===== config.mk =====
export PLATFORM = asap7
export DESIGN_NAME = mmcm_phase_shift_ctrl
export DESIGN_NICKNAME = d
export VERILOG_FILES = /design/src/rtl/mmcm_phase_shift_ctrl.sv
export SDC_FILE = /design/constraint.sdc
export NUM_CORES = 1
export LEC_CHECK = 0
export BUFFER_PORTS_ARGS = -buffer_cell BUFx2_ASAP7_75t_R
export CORE_ASPECT_RATIO = 1.4
export CORE_MARGIN = 2
export CORE_UTILIZATION = 45
export CORNER = TC
export DETAILED_ROUTE_END_ITERATION = 10
export PLACE_DENSITY = 0.72
export SLEW_MARGIN = 20
export SYNTH_ARGS = -nofsm -noshare
export SYNTH_HDL_FRONTEND = slang
export SYNTH_SLANG_ARGS = --single-unit
export TNS_END_PERCENT = 5

===== constraint.sdc =====
# times in ps, capacitances in fF
create_clock -name clk -period 1200 [get_ports clk]
set_clock_uncertainty 20 [all_clocks]
set_input_delay 180 -clock clk [delete_from_list [all_inputs] [get_ports clk]]
set_output_delay 180 -clock clk [all_outputs]
set_load 0.5 [all_outputs]

===== src/rtl/mmcm_phase_shift_ctrl.sv =====
// Converts a requested fine delay (ps) into MMCM phase steps and walks the
// MMCM dynamic phase-shift port there one PSEN/PSDONE handshake at a time.
module mmcm_phase_shift_ctrl #(
    parameter int STEP_PS        = 18,
    parameter int MAX_DELAY_PS   = 999,
    parameter int PSDONE_TIMEOUT = 64
) (
    input  logic        clk,
    input  logic        rst_n,
    input  logic [15:0] fine_delay_ps,
    input  logic        fine_update,
    input  logic        mmcm_locked,
    input  logic        psdone,
    output logic        psen,
    output logic        psincdec,
    output logic        busy,
    output logic        done,
    output logic [15:0] applied_delay_ps,
    output logic        clamped,
    output logic        timeout_err
);

    localparam logic [15:0] STEP_W  = 16'(STEP_PS);
    localparam logic [15:0] MAX_W   = 16'(MAX_DELAY_PS);
    localparam int          TW      = $clog2(PSDONE_TIMEOUT + 1);
    localparam logic [TW-1:0] TO_LAST = TW'(PSDONE_TIMEOUT - 1);

    typedef enum logic [2:0] {
        S_WAIT_LOCK, S_IDLE, S_DIVIDE, S_COMPARE, S_PULSE, S_WAIT_DONE, S_FINISH
    } state_t;

    state_t        state_q, state_d;
    logic [6:0]    cur_q, cur_d;
    logic [6:0]    tgt_q, tgt_d;
    logic [15:0]   rem_q, rem_d;
    logic [15:0]   req_q, req_d;
    logic [15:0]   pend_q, pend_d;
    logic          pend_vld_q, pend_vld_d;
    logic          dir_q, dir_d;
    logic [TW-1:0] tcnt_q, tcnt_d;
    logic [15:0]   applied_q, applied_d;
    logic          clamped_q, clamped_d;
    logic          terr_q, terr_d;
    logic [15:0]   acc_val;
    logic          in_flight;

    assign in_flight = (state_q == S_DIVIDE) || (state_q == S_COMPARE) ||
                       (state_q == S_PULSE)  || (state_q == S_WAIT_DONE);

    always_comb begin
        state_d    = state_q;
        cur_d      = cur_q;
        tgt_d      = tgt_q;
        rem_d      = rem_q;
        req_d      = req_q;
        pend_d     = pend_q;
        pend_vld_d = pend_vld_q;
        dir_d      = dir_q;
        tcnt_d     = tcnt_q;
        clamped_d  = clamped_q;
        terr_d     = terr_q;
        acc_val    = fine_update ? fine_delay_ps : pend_q;
        applied_d  = 16'(cur_q) * STEP_W;

        // Anything not accepted directly from IDLE queues up; last write wins.
        if (fine_update) begin
            pend_d     = fine_delay_ps;
            pend_vld_d = 1'b1;
        end

        if (!mmcm_locked) begin
            // Relock resets MMCM phase, so our step count restarts at zero.
            state_d = S_WAIT_LOCK;
            cur_d   = '0;
            if (!fine_update && in_flight && !pend_vld_q) begin
                pend_d     = req_q;
                pend_vld_d = 1'b1;
            end
        end else begin
            case (state_q)
                S_WAIT_LOCK: state_d = S_IDLE;
                S_IDLE: begin
                    if (fine_update || pend_vld_q) begin
                        pend_vld_d = 1'b0;
                        req_d      = acc_val;
                        clamped_d  = acc_val > MAX_W;
                        rem_d      = (acc_val > MAX_W) ? MAX_W : acc_val;
                        tgt_d      = '0;
                        terr_d     = 1'b0;
                        state_d    = S_DIVIDE;
                    end
                end
                S_DIVIDE: begin
                    if (rem_q >= STEP_W) begin
                        rem_d = rem_q - STEP_W;
                        tgt_d = tgt_q + 7'd1;
                    end else begin
                        if ({rem_q, 1'b0} >= {1'b0, STEP_W}) tgt_d = tgt_q + 7'd1;
                        state_d = S_COMPARE;
                    end
                end
                S_COMPARE: begin
                    if (tgt_q == cur_q) begin
                        state_d = S_FINISH;
                    end else begin
                        dir_d   = tgt_q > cur_q;
                        state_d = S_PULSE;
                    end
                end
                S_PULSE: begin
                    tcnt_d  = '0;
                    state_d = S_WAIT_DONE;
                end
                S_WAIT_DONE: begin
                    // psdone takes priority over a timeout in the same cycle.
                    if (psdone) begin
                        cur_d   = dir_q ? cur_q + 7'd1 : cur_q - 7'd1;
                        state_d = S_COMPARE;
                    end else if (tcnt_q == TO_LAST) begin
                        terr_d  = 1'b1;
                        state_d = S_IDLE;
                    end else begin
                        tcnt_d = tcnt_q + 1'b1;
                    end
                end
                S_FINISH: state_d = S_IDLE;
                default:  state_d = S_WAIT_LOCK;
            endcase
        end
    end

    always_ff @(posedge clk) begin
        if (!rst_n) begin
            state_q    <= S_WAIT_LOCK;
            cur_q      <= '0;
            tgt_q      <= '0;
            rem_q      <= '0;
            req_q      <= '0;
            pend_q     <= '0;
            pend_vld_q <= 1'b0;
            dir_q      <= 1'b0;
            tcnt_q     <= '0;
            applied_q  <= '0;
            clamped_q  <= 1'b0;
            terr_q     <= 1'b0;
        end else begin
            state_q    <= state_d;
            cur_q      <= cur_d;
            tgt_q      <= tgt_d;
            rem_q      <= rem_d;
            req_q      <= req_d;
            pend_q     <= pend_d;
            pend_vld_q <= pend_vld_d;
            dir_q      <= dir_d;
            tcnt_q     <= tcnt_d;
            applied_q  <= applied_d;
            clamped_q  <= clamped_d;
            terr_q     <= terr_d;
        end
    end

    assign psen             = mmcm_locked && (state_q == S_PULSE);
    assign psincdec         = psen && dir_q;
    assign done             = mmcm_locked && (state_q == S_FINISH);
    // FINISH is not busy, so done coincides with busy falling; a queued request
    // raises busy again in the following IDLE cycle.
    assign busy             = mmcm_locked && (in_flight || (state_q == S_IDLE && pend_vld_q));
    assign applied_delay_ps = applied_q;
    assign clamped          = clamped_q;
    assign timeout_err      = terr_q;

endmodule


# Word-level counts from Yosys, hierarchy flattened

Index checks and enable logic that the tools add are counted.

Reductions and logical operators: 28
Add/sub/neg operators: 5
Multipliers: 1
$lt $le $gt $ge: 4
Muxes and demuxes: 30
Div/mod/pow operators: 0
Bitwise logic cells: 1
Shifts and indexed selects: 0
Equal/unequal tests: 16

Operators by type and width:

| operator                | count |
|---|---|
| $mux W16                | 6 |
| $mux W7                 | 6 |
| $pmux W16 S2            | 1 |
| $pmux W7 S2             | 2 |
| $add A7 B1 Y7 const B   | 3 |
| $pmux W3 S6             | 1 |
| $ge A17 B5 Y1 const B   | 1 |
| $ge A16 B5 Y1 const B   | 1 |
| $gt A16 B10 Y1 const B  | 1 |
| $sub A16 B5 Y16 const B | 1 |
| $mux W3                 | 4 |
| $reduce_and A4 Y1       | 3 |
| $mul A7 B4 Y11 const B  | 1 |
| $eq A3 B3 Y1 const B    | 3 |
| $reduce_and A3 Y1       | 3 |
| $mux W1                 | 8 |
| $ne A2 B2 Y1 const B    | 4 |
| $eq A7 B6 Y1 const B    | 1 |
| $eq A7 B7 Y1            | 1 |
| $gt A7 B7 Y1            | 1 |
| $logic_and A1 B1 Y1     | 7 |
| $sub A7 B1 Y7 const B   | 1 |
| $eq A3 B2 Y1 const B    | 2 |
| $reduce_bool A2 Y1      | 3 |
| other kinds (13)        | 20 |

Logic and storage cells: 98
Flip-flop bits (word level): 92
Memories: 0
ROM bits: 0
Latch bits: 0
Output and inout bits: 22
Input bits: 21
Bits in writable memories: 0

# Longest topological paths before layout

Gate-level depths: netlist of the first run.

Depth in word-level cells: 8
Mapped depth: 10

# Worst setup path before layout of the first run

Ideal clock, no wire load.

Path type: input-to-output
Start point: input port mmcm_locked
End point: output port psincdec
Arrival time: 248.9 ps
Cell stages on the path: 3
Setup slack: 751.1 ps
Path through: INVx1 -> OR3x1 -> NOR2x1

Cells in the longest elaborated chain, start to end: 2

Ends and longest elaborated chain:

| item                | RTL line | source |
|---|---|---|
| start: declaration  | 12       | `input logic mmcm_locked,` |
| $logic_and A1 B1 Y1 | 162      | `assign psen = mmcm_locked && (state_q == S_PULSE);` |
| $logic_and A1 B1 Y1 | 163      | `assign psincdec = psen && dir_q;` |
| end: declaration    | 15       | `output logic psincdec,` |

Every way passes these cells.

# Worst setup path in the final report of the first run

Same ends and word-level chain as after synthesis.

==> results of run 1 <==
==> routing by layer <==
layer | share of wire | up-vias
M7 | 0 | -
M1 | - | 2054
M2 | 0.35 | 2785
M6 | 0 | 0
M4 | 0.076 | 28
M5 | 0.024 | 0
M3 | 0.55 | 244
==> cell usage after synthesis (all sizes together) (5+ instances only) <==
library cell and n:
OR2 6, OA31 6, OAI21 12, AND2 27, AO31 6, INV 59, AND5 5, XNOR2 18
AND3 30, DFFHQN 87, OR3 28, OA211 46, NOR2 29, XOR2 5, BUF 49, OR5 6
AND4 15, OA21 23, AO21 28, OR4 10, NAND2 49, AOI21 6
==> flip-flops by register name (all words and copies together), names as in the netlist <==
name and cells:
clamped 1, tcnt_q 7, dir_q 1, state_q 3, req_q 16, pend_vld_q 1
applied_delay_ps 11, timeout_err 1, cur_q 7, rem_q 16, tgt_q 7, pend_q 16
==> report_power, final <==
| group | total [W] | internal [W] | switching [W] |
|---|---|---|---|
| logic | 0.0000275 | 0.0000129 | 0.0000145 |
| registers | 0.0000932 | 0.0000895 | 0.00000371 |
| clock network | 0.0000678 | 0.0000340 | 0.0000338 |
| total | 0.000188 | 0.000136 | 0.0000521 |
==> worst min-delay path by stage <==
stage / endpoint / cells past startpoint
floorplan: timeout_err$_SDFFE_PN0P_ / 1
global placement: timeout_err$_SDFFE_PN0P_ / 1
detailed placement: timeout_err$_SDFFE_PN0P_ / 1
CTS: timeout_err$_SDFFE_PN0P_ / 1
global route: timeout_err$_SDFFE_PN0P_ / 1
finish: timeout_err$_SDFFE_PN0P_ / 1
==> stage by stage <==
stage	setup WS, ps	hold WS [ps]	std cells
after detailed placement	627.9	34.94	692
after floorplan	751.1	31.93	591
after global routing	670.4	35.94	710
after CTS	686.4	34.49	708
after global placement	635.6	33.88	692
final	686.0	34.20	710
==> cell families (layout without fill, tap and decap cells) <==
family	Yosys count	after routing	synth area share
buffers and inverters	108	115	0.08778
adder cells (fa/ha/maj)	6	6	0.01431
AO/OA/AOI/OAI	153	153	0.2554
AND/OR/NAND/NOR	209	209	0.2566
other	1	5	0.0005800
flip-flops	87	87	0.3364
XOR/XNOR	23	23	0.04892
==> cell type report <==
| class | count | area [um^2] |
|---|---|---|
| Inverter | 59 | 2.610 |
| Tap cell | 112 | 3.266 |
| Clock inverter | 4 | 0.8602 |
| Multi-Input combinational cell | 391 | 43.38 |
| Fill cell | 806 | 83.43 |
| Sequential cell | 87 | 25.37 |
| Tie cell | 5 | 0.2187 |
| Timing Repair Buffer | 40 | 3.076 |
| Clock buffer | 12 | 1.910 |
==> worst max-delay path, stage by stage <==
cell	delay [ps]
BUFx2	23
INVx1	30
OR3x1	45
NOR2x1	13
BUFx2	21
==> metrics.sh, run 1 <==
CTS_HOLD_BUFFERS=0
YS_TYPES=45
TIMING.HOLD.WORST.START='timeout_err$_SDFFE_PN0P_'
CTS.REPAIR_TIMING.SETUP_BUFFER_COUNT=0
LEAKAGEPOWER_nW=74.29
YS_WARN_COUNT=1
GRT.BUSIEST_LAYER='M3'
NETS=618
ROW_COUNT=56
WL_M4_UM=103
CLK_LATENCY_PS=67
VIAS_PER_CELL=7.199
MAX-SLEW-MARGIN-REL=0.4572
COREAREA_UM2=164.1
RUN_STATUS='complete, no violations'
CELLPOWERDENSITY_nW_PER_UM2=2336
REPORT.FINAL.SLEW_VIOL_COUNT=0
MAX-CAP-VIOLATIONS=0
ROUTEDWLPERCELL_UM=1.904
SYN_AREA_UM2=75.41
VIAS_IN_THE_FIRST_GLOBAL_ROUTE=4950
M2_LENGTH_UM=474
MOST-COMMON-LAYOUT-CELLS='DFFHQNx1, INVx1, NAND2x1'
SETUP_VIOLATIONS=0
REG2REGPATHDEPTH=5
GRT_PASS1_WL_UM=2230
CLOCK_TREE_FROM_TRITONCTS='built'
CTS.SINKS=87
HTREE_NUM_LEVELS=3
FINAL_CELL_AREA_UM2=80.69
FINAL_HOLD_VIOL_COUNT=0
MIN_PERIOD_PS=514.0
LAYOUT.CELLS.MOST_COMMON='DFFHQNx1'
CTS-BUFFERS-INSERTED=9
FIRSTDRTPASSITERS=4
RSZ0062_AT_GRT='false'
DIE-AREA_UM2=288.6
CRIT-REG2REG-LAUNCH='state_q[1]$_SDFFE_PN0P_'
R2R_SLACK_PS=689
GRT.M4_USAGE=0.01897
DIEWIDTH_UM=14.94
ENDPOINT='psincdec'
HP-CLASS='reg -> reg'
SYNTHDOMINANTCELLAREASHARE=0.3364
GRT_RESIDUAL_OVERFLOW=0
FINISH.UTILIZATION=0.4916
CRIT_PATH_START='mmcm_locked'
AVGSYNTHCELLAREA_UM2=0.1285
PORT_BUFFERS=37
FRACTION_OF_REGISTERS_WITH_ASYNC_SET_RESET=0
SYN_INST=587
SYNTH_AREA_LEADERS='DFFHQNx1, OA211x2, NAND2x1'
DETAIL_ROUTE.DRC_VIOLATIONS=0
CLOCK_TREE.BUFFER_DEPTH=2
CLOCK.FMAX_MHz=1946
ARRIVAL_WORST_ENDPOINT_PS=314
DPL-INSTANCE-AREA_UM2=77.62
GRTUSAGETOTAL=0.05672
IOS=43
SYNTH_FF_TYPE='DFFHQNx1'
CRITICAL_PATH_REQUIRED_PS=1000
WORST_SETUP_HOLD_PATH_CLK_SLEW_PS=32
YOSYSSEQAREASHARE=0.3364
SYNTH.FF_LATCH_COUNT=87
VIA_COUNT=5111
POSTROUTEWIRELENGTH_UM=1352
POWER.TOTAL_W=0.0001885
DIODES=0
MAX_SLEW.WORST_PIN.SLEW_PS=173.7
CTS-RESIZED-GATES=0
TIMING.CRITICAL_PATH.FANOUT_MAX=7
AREA_GROWTH_SYN_TO_LAYOUT_PCT=6.999
DRIVE_GT1_FRAC=0.3478
GLOBALROUTEM2UTIL=0.1096
VERT_DIE_DIM_UM=19.32
ENDPOINT_KIND='output port'
VDD_DROP_MAX_mV=1.156
DR.FIRST_ITER.DRC_COUNT=136
GR-USAGE-M3=0.1298
M3_LENGTH_UM=741
POST-SYNTH-TOP-AREA-CELL='DFFHQNx1'
PATH_CLASS='in -> out'
RR_ENDPOINT='rem_q[2]$_SDFFE_PN0P_'
ANT_NETS=0
INITIAL_UTILIZATION=0.4595
START_KIND='primary input'
MIN_PERIOD_OVER_PERIOD=0.4283
DETAILEDPLACEMENTHPWL_UM=995.9
ROOT_BUFFER_CELL='BUFx4'
PIN_COUNT_OF_THE_BIGGEST_NET_ENTERING_GLOBAL_ROUTING=65
ROUTABILITYCONGESTION=0.5602
TNS_PS=0
Power figures use the tool's default switching activity.
==> run 2, diff against run 1 <==
clock period = 505 ps   (was 1200 ps; I/O delays follow)
==> metrics.sh, run 2 (synthesized netlist as in run 1, its figures left out) <==
FINAL_CELL_AREA_UM2=80.92  # was 80.69 um^2
DETAILEDPLACEMENTHPWL_UM=1013  # was 995.9 um
CRIT_PATH_START='state_q[0]$_SDFFE_PN0P_'  # was mmcm_locked
MULTIINPUTGATEAREA_UM2=43.38  # unchanged
VDD_DROP_MAX_mV=2.604  # was 1.156 mV
ENDPOINT_KIND='flip-flop'  # was output port
CRITICAL-PATH-SLOWEST-CELL='AOI221x1'  # was OR3x1
ROOT_BUFFER_CELL='BUFx4'  # unchanged
RR_ENDPOINT='rem_q[2]$_SDFFE_PN0P_'  # unchanged
AREA_GROWTH_SYN_TO_LAYOUT_PCT=7.308  # was 6.999%
GRTUSAGETOTAL=0.05640  # was 0.05672
MIN_PERIOD_PS=404.0
WORST-PATH-STAGES=5  # unchanged
RUN_STATUS='complete, no violations'  # unchanged
SETUP_VIOLATIONS=0  # unchanged
CTS.SINKS=87  # unchanged
MIN_PERIOD_OVER_PERIOD=0.7999
VIAS_PER_CELL=7.219  # was 7.199
CRITICAL_PATH_REQUIRED_PS=547  # was 1000 ps
LEAKAGEPOWER_nW=75.38  # was 74.29 nW
LAYOUT.AREA.SEQ_UM2=25.37  # unchanged
COREAREA_UM2=164.1  # unchanged
REPORT.FINAL.SLEW_VIOL_COUNT=0  # unchanged
FINAL_HOLD_VIOL_COUNT=0  # unchanged
HOLD_DEPTH=3  # was 1
CLOCK.FMAX_MHz=2475
CLOCK_TREE_FROM_TRITONCTS='built'  # unchanged
CLK_LATENCY_PS=67  # about the same
ARRIVAL_WORST_ENDPOINT_PS=446  # was 314 ps
TNS_PS=0  # unchanged
MOST-COMMON-LAYOUT-CELLS='DFFHQNx1, INVx1, NAND2x1'  # unchanged
CELLPOWERDENSITY_nW_PER_UM2=5682  # was 2336 nW/um^2
R2R_SLACK_PS=101  # was 689 ps
HP-CLASS='in -> reg'  # was reg -> reg
PORT_BUFFERS=37  # unchanged
VIAS_IN_THE_FIRST_GLOBAL_ROUTE=4888  # was 4950
PATH_CLASS='reg -> reg'  # was in -> out
IOS=43  # unchanged
REG2REGPATHDEPTH=5  # unchanged
DPL-INSTANCE-AREA_UM2=78.32  # was 77.62 um^2
NETS=624  # was 618
DIEWIDTH_UM=14.94  # unchanged
GRT_RESIDUAL_OVERFLOW=0  # unchanged
CRIT-REG2REG-LAUNCH='state_q[0]$_SDFFE_PN0P_'  # was state_q[1]$_SDFFE_PN0P_
DIE-AREA_UM2=288.6  # unchanged
ANT_NETS=0  # unchanged
CLOCK_TREE.BUFFER_DEPTH=2  # unchanged
RSZ0062_AT_GRT='false'  # unchanged
GRT_PASS1_WL_UM=2228  # was 2230 um
DRIVE_GT1_FRAC=0.3543  # was 0.3478
LAYOUT.CELLS.MOST_COMMON='DFFHQNx1'  # unchanged
DETAIL_ROUTE.DRC_VIOLATIONS=0  # unchanged
CTS.REPAIR_TIMING.SETUP_BUFFER_COUNT=0  # unchanged
ROUTEDWLPERCELL_UM=1.897  # was 1.904 um
MAX_SLEW.WORST_PIN.SLEW_PS=161.5  # was 173.7 ps
MAX-CAP-VIOLATIONS=0  # unchanged
ROUTABILITYCONGESTION=0.5669  # was 0.5602
VIA_COUNT=5169  # was 5111
WORST_SETUP_HOLD_PATH_CLK_SLEW_PS=29  # was 32 ps
WL_M4_UM=96  # was 103 um
MAX-SLEW-MARGIN-REL=0.4952  # was 0.4572
ENDPOINT='rem_q[2]$_SDFFE_PN0P_'  # was psincdec
TIMING.CRITICAL_PATH.MAX_DELAY_FAMILY='compound AO/OA/AOI/OAI gates'  # was buffers and inverters
INITIAL_UTILIZATION=0.4595  # unchanged
POSTROUTEWIRELENGTH_UM=1358  # was 1352 um
CRITICAL_PATH.CELL_CHAIN='BUFx3, AND3x1, AOI221x1, OA211x2, AO32x1'  # was BUFx2, INVx1, OR3x1, NOR2x1, BUFx2
PIN_COUNT_OF_THE_BIGGEST_NET_ENTERING_GLOBAL_ROUTING=36  # was 65
REG.LARGEST.LIST='pend_q: 16 flops, rem_q: 16 flops, req_q: 16 flops'  # unchanged
CTS-RESIZED-GATES=0  # unchanged
START_KIND='flip-flop'  # was primary input
DIODES=0  # unchanged
CTS-BUFFERS-INSERTED=9  # unchanged
TIMING.CRITICAL_PATH.FANOUT_MAX=12  # was 7
FIRSTDRTPASSITERS=4  # unchanged
M3_LENGTH_UM=746  # was 741 um
HTREE_NUM_LEVELS=3  # unchanged
ROW_COUNT=56  # unchanged
DR.FIRST_ITER.DRC_COUNT=112  # was 136
NFILLCELLS=818  # was 806
TIMING.CRITICAL_PATH.SLOWEST_CELL_DELAY_PS=89  # was 45 ps
M2_LENGTH_UM=485  # was 474 um
BUF_INV_STAGES_CRIT_PATH=1  # was 3
VERT_DIE_DIM_UM=19.32  # unchanged
CTS_HOLD_BUFFERS=0  # unchanged
run 2: area by class of cell:
cell class | count | share of cell area
Timing Repair Buffer | 46 | 0.04306
Sequential cell | 87 | 0.3135
Clock buffer | 13 | 0.02847
Tap cell | 112 | 0.04036
Tie cell | 5 | 0.002703
Clock inverter | 3 | 0.003604
Multi-Input combinational cell | 391 | 0.5360
Inverter | 59 | 0.03225
run 2: layer usage:
layer	vias up	track usage	part of all wire
M6	0	0	0
M5	0	0.01240	0.021
M1	2066	-	-
M7	-	0	0
M4	34	0.02086	0.071
M3	189	0.1280	0.55
M2	2880	0.1093	0.36
run 2: tightest hold or removal path, cell delays in order:
cell,delay (ps)
BUFx2,17
OA21x2,23
AND4x1,16
run 2: worst min path at each step:
stage	from	endpoint	slack [ps]
final	psdone	state_q[1]$_SDFFE_PN0P_	29
after global routing	psdone	state_q[1]$_SDFFE_PN0P_	26
after CTS	psdone	state_q[1]$_SDFFE_PN0P_	27
after detailed placement	timeout_err$_SDFFE_PN0P_	timeout_err$_SDFFE_PN0P_	34
after global placement	timeout_err$_SDFFE_PN0P_	timeout_err$_SDFFE_PN0P_	34
after floorplan	timeout_err$_SDFFE_PN0P_	timeout_err$_SDFFE_PN0P_	32
run 2: power breakdown:
part	total, W	switching, W	internal, W
clock network	0.000172	0.0000759	0.0000964
registers	0.000221	0.00000816	0.000213
logic	0.0000666	0.0000356	0.0000310
run 2: per-stage QoR:
| stage | std cells | util | setup slack, ps | hold WS, ps | power (W) |
|---|---|---|---|---|---|
| 2_1_floorplan | 591 | - | 111.6 | 31.93 | 0.0002903 |
| 3_3_place_gp | 700 | 0.4773 | 91.00 | 33.60 | 0.0002947 |
| 3_5_place_dp | 700 | 0.4773 | 87.65 | 33.78 | 0.0002959 |
| 4_1_cts | 716 | 0.4931 | 106.2 | 26.90 | 0.0004615 |
| 5_1_grt | 716 | 0.4931 | 89.94 | 25.80 | 0.0004710 |
| 6_report | 716 | 0.4931 | 101.0 | 28.75 | 0.0004598 |
==> run 3, diff against run 2 <==
ABC_AREA = 1   (was not set)
PLACE_DENSITY = 0.75   (was 0.72)
clock period = 368 ps   (was 505 ps; I/O delays follow)
==> metrics.sh, run 3 <==
CRITICAL-PATH-SLOWEST-CELL='DFFHQNx1'  # was AOI221x1
HP-CLASS='in -> reg'  # unchanged
AVGSYNTHCELLAREA_UM2=0.1194  # was 0.1285 um^2
M2_LENGTH_UM=532  # was 485 um
IOS=43  # unchanged
CLK_LATENCY_PS=66  # was 67 ps
VERT_DIE_DIM_UM=19.83  # was 19.32 um
SYNTH_AREA_LEADERS='DFFHQNx1, AOI21x1, NAND2x1'  # was DFFHQNx1, OA211x2, NAND2x1
MOST-COMMON-LAYOUT-CELLS='NAND2x1, DFFHQNx1, INVx1'  # was DFFHQNx1, INVx1, NAND2x1
DIODES=0  # unchanged
SYNTH.FF_LATCH_COUNT=87  # unchanged
SYNTHDOMINANTCELLAREASHARE=0.3148  # was 0.3364
RSZ0062_AT_GRT='false'  # unchanged
LAYOUTNONFILLERINSTCOUNT=832  # was 716
CLOCK_TREE_FROM_TRITONCTS='built'  # unchanged
LEAKAGEPOWER_nW=78.95  # was 75.38 nW
M3_LENGTH_UM=788  # was 746 um
CLOCK_TREE.BUFFER_DEPTH=2  # unchanged
CTS.SINKS=87  # unchanged
MIN_PERIOD_PS=353.0
CRIT-REG2REG-LAUNCH='state_q[0]$_SDFFE_PN0P_'  # unchanged
VIA_COUNT=5368  # was 5169
FINAL_HOLD_VIOL_COUNT=0  # unchanged
CELLPOWERDENSITY_nW_PER_UM2=7041  # was 5682 nW/um^2
CRIT_PATH_START='state_q[0]$_SDFFE_PN0P_'  # unchanged
TIMING.CRITICAL_PATH.SLOWEST_CELL_DELAY_PS=86  # was 89 ps
FRACTION_OF_REGISTERS_WITH_ASYNC_SET_RESET=0  # unchanged
COMB_POWER_SHARE=0.180  # was 0.145
YS_WARN_COUNT=1  # unchanged
YOSYSSEQAREASHARE=0.3148  # was 0.3364
TIMING.CRITICAL_PATH.FANOUT_MAX=8  # was 12
VIAS_IN_THE_FIRST_GLOBAL_ROUTE=5262  # was 4888
SYN_AREA_UM2=80.60  # was 75.41 um^2
CLOCK_POWER_SHARE=0.333  # was 0.375
MAX-SLEW-MARGIN-REL=0.5907  # was 0.4952
MIN_PERIOD_OVER_PERIOD=0.9592
TNS_PS=0  # unchanged
PLACE_INST=812  # was 700
POST-SYNTH-TOP-AREA-CELL='DFFHQNx1'  # unchanged
AREA_GROWTH_SYN_TO_LAYOUT_PCT=9.298  # was 7.308%
ROUTABILITYCONGESTION=0.5398  # was 0.5669
SEQUENTIAL_POWER_SHARE=0.488  # was 0.480
INITIAL_UTILIZATION=0.4582  # was 0.4595
YS_TYPES=32  # was 45
HTREE_NUM_LEVELS=3  # unchanged
VIAS_PER_CELL=6.452  # was 7.219
CRITICAL_PATH.CELL_CHAIN='INVx4, AND3x4, AO21x1, AND2x2, BUFx2'  # was BUFx3, AND3x1, AOI221x1, OA211x2, AO32x1
PIN_COUNT_OF_THE_BIGGEST_NET_ENTERING_GLOBAL_ROUTING=37  # was 36
RUN_STATUS='complete, no violations'  # unchanged
ENDPOINT_KIND='output port'  # was flip-flop
REG.LARGEST.LIST='pend_q: 16 flops, rem_q: 16 flops, req_q: 16 flops'  # unchanged
GRTUSAGETOTAL=0.06019  # was 0.05640
GRT_RESIDUAL_OVERFLOW=0  # unchanged
NFILLCELLS=892  # was 818
VDD_DROP_MAX_mV=4.757  # was 2.604 mV
POSTROUTEWIRELENGTH_UM=1449  # was 1358 um
DIE-AREA_UM2=303.7  # was 288.6 um^2
FIRSTDRTPASSITERS=2  # was 4
MULTIINPUTGATEAREA_UM2=48.20  # was 43.38 um^2
SYN_INST=675  # was 587
MAX_SLEW.WORST_PIN.SLEW_PS=131.0  # was 161.5 ps
ROUTEDWLPERCELL_UM=1.742  # was 1.897 um
START_KIND='flip-flop'  # unchanged
ANT_NETS=0  # unchanged
DETAILEDPLACEMENTHPWL_UM=1115  # was 1013 um
ROW_COUNT=58  # was 56
NETS=736  # was 624
CTS-BUFFERS-INSERTED=9  # unchanged
WL_M4_UM=83  # was 96 um
CLOCK.FMAX_MHz=2833
LAYOUT.AREA.SEQ_UM2=25.38  # was 25.37 um^2
DRIVE_GT1_FRAC=0.2207  # was 0.3543
PATH_CLASS='reg -> out'  # was reg -> reg
COREAREA_UM2=175.9  # was 164.1 um^2
MAX-CAP-VIOLATIONS=0  # unchanged
REPORT.FINAL.SLEW_VIOL_COUNT=0  # unchanged
SYNTH_FF_TYPE='DFFHQNx1'  # unchanged
TIMING.HOLD.WORST.START='psdone'  # unchanged
P_INT_W=0.0004403  # was 0.0003401 W
SYNTH_COMMONEST_CELLS='NAND2x1, DFFHQNx1, INVx1, AOI21x1, NOR2x1'  # was DFFHQNx1, INVx1, NAND2x1, OA211x2, BUFx2
LAYOUT.CELLS.MOST_COMMON='NAND2x1'  # was DFFHQNx1
SYNTHMOSTINSTANTIATEDCELL='NAND2x1'  # was DFFHQNx1
GRT_PASS1_WL_UM=2426  # was 2228 um
DETAIL_ROUTE.DRC_VIOLATIONS=0  # unchanged
ARRIVAL_WORST_ENDPOINT_PS=278  # was 446 ps
ROOT_BUFFER_CELL='BUFx4'  # unchanged
TIMING.CRITICAL_PATH.MAX_DELAY_FAMILY='flip-flops'  # was compound AO/OA/AOI/OAI gates
DR.FIRST_ITER.DRC_COUNT=87  # was 112
DIEWIDTH_UM=15.31  # was 14.94 um
SETUP_VIOLATIONS=0  # unchanged
BUF_INV_STAGES_CRIT_PATH=2  # was 1
NET_SWITCHING_FRACTION_OF_THE_POWER=0.2900  # was 0.2603
P_SW_W=0.0001799  # was 0.0001197 W
WORST_SETUP_HOLD_PATH_CLK_SLEW_PS=27  # was 29 ps
PORT_BUFFERS=37  # unchanged
CRITICAL_PATH_REQUIRED_PS=293  # was 547 ps
==> run 3: cell count changes in the layout (fill, tap and decap cells not counted), sizes merged, moves of 8 or more <==
cell | previous run | this run
AOI21 | 6 | 78
NAND2 | 49 | 95
NOR2 | 29 | 73
OA211 | 46 | 8
OAI21 | 12 | 37
AO21 | 28 | 51
INV | 62 | 84
OR3 | 28 | 7
BUF | 59 | 76
XNOR2 | 18 | 3
NAND3 | 3 | 16
AND4 | 15 | 4
AND3 | 30 | 20
OR4 | 10 | 2
==> run 3: per-layer routing <==
metal  global-route usage  part of all wire  vias to the layer above
M3                 0.1358              0.54                      183
M1                      -                 -                     2234
M7                      0                 0                        -
M6                      0                 0                        0
M5                0.01951             0.030                        0
M2                 0.1229              0.37                     2920
M4                0.01118             0.057                       31
==> run 3: kinds of logic after synthesis <==
kind of cell               Yosys count  synth area share
xor gates and xnor gates            12           0.02388
other                                1         0.0005427
adders and majority gates            4           0.01013
buffers and inverters              123           0.08665
AOI/OAI and AO/OA                  196            0.2628
DFF                                 87            0.3148
and+or+nand+nor                    252            0.3012
==> run 3: timing repair <==
item                                    CTS  global route
hold buffers                              1             0
setup buffers                             0             3
endpoints found under the setup margin    0             1
endpoints found under the hold margin     1             0
resized for setup                         0             1
==> run 3: worst min-delay path, cell delays in order <==
cell and delay, ps:
BUFx2 19, OAI21x1 12, AOI21x1 10, NOR2x1 9
==> run 3: worst paths after layout <==
path	endpoint	slack (ps)	depth (start not counted)
max reg2reg	tgt_q[0]$_SDFFE_PN0P_	32	9
max	busy	15	5
min	state_q[0]$_SDFFE_PN0P_	4	4
min reg2reg	pend_q[15]$_SDFF_PN0_	35	1
==> run 3: area by class of cell <==
cell class,count,share of cell area
Clock buffer,14,0.02267
Clock inverter,2,0.001986
Inverter,82,0.04187
Multi-Input combinational cell,464,0.5472
Sequential cell,87,0.2881
Tap cell,116,0.03840
Tie cell,5,0.002483
Timing Repair Buffer,62,0.05727
==> run 3: per-stage QoR <==
stage	setup slack (ps)	hold slack, ps	area (um^2)	power (W)	util
2_1_floorplan	32.66	31.87	80.77	0.0004122	-
3_3_place_gp	33.31	34.87	85.57	0.0004246	0.4865
3_5_place_dp	30.16	35.74	85.57	0.0004258	0.4865
6_report	15.02	3.811	88.09	0.0006203	0.5008
4_1_cts	2.210	1.636	87.82	0.0006229	0.4993
5_1_grt	3.966	1.266	88.09	0.0006377	0.5008
==> run 3: power by group through the flow <==
| stage | clock [W] | sequential [W] | combinational [W] |
|---|---|---|---|
| 2_1_floorplan | 0 | 0.000313 | 0.0000993 |
| 3_3_place_gp | 0 | 0.000314 | 0.000110 |
| 3_5_place_dp | 0 | 0.000315 | 0.000111 |
| 4_1_cts | 0.000209 | 0.000302 | 0.000112 |
| 5_1_grt | 0.000217 | 0.000303 | 0.000118 |
| 6_report | 0.000206 | 0.000302 | 0.000112 |
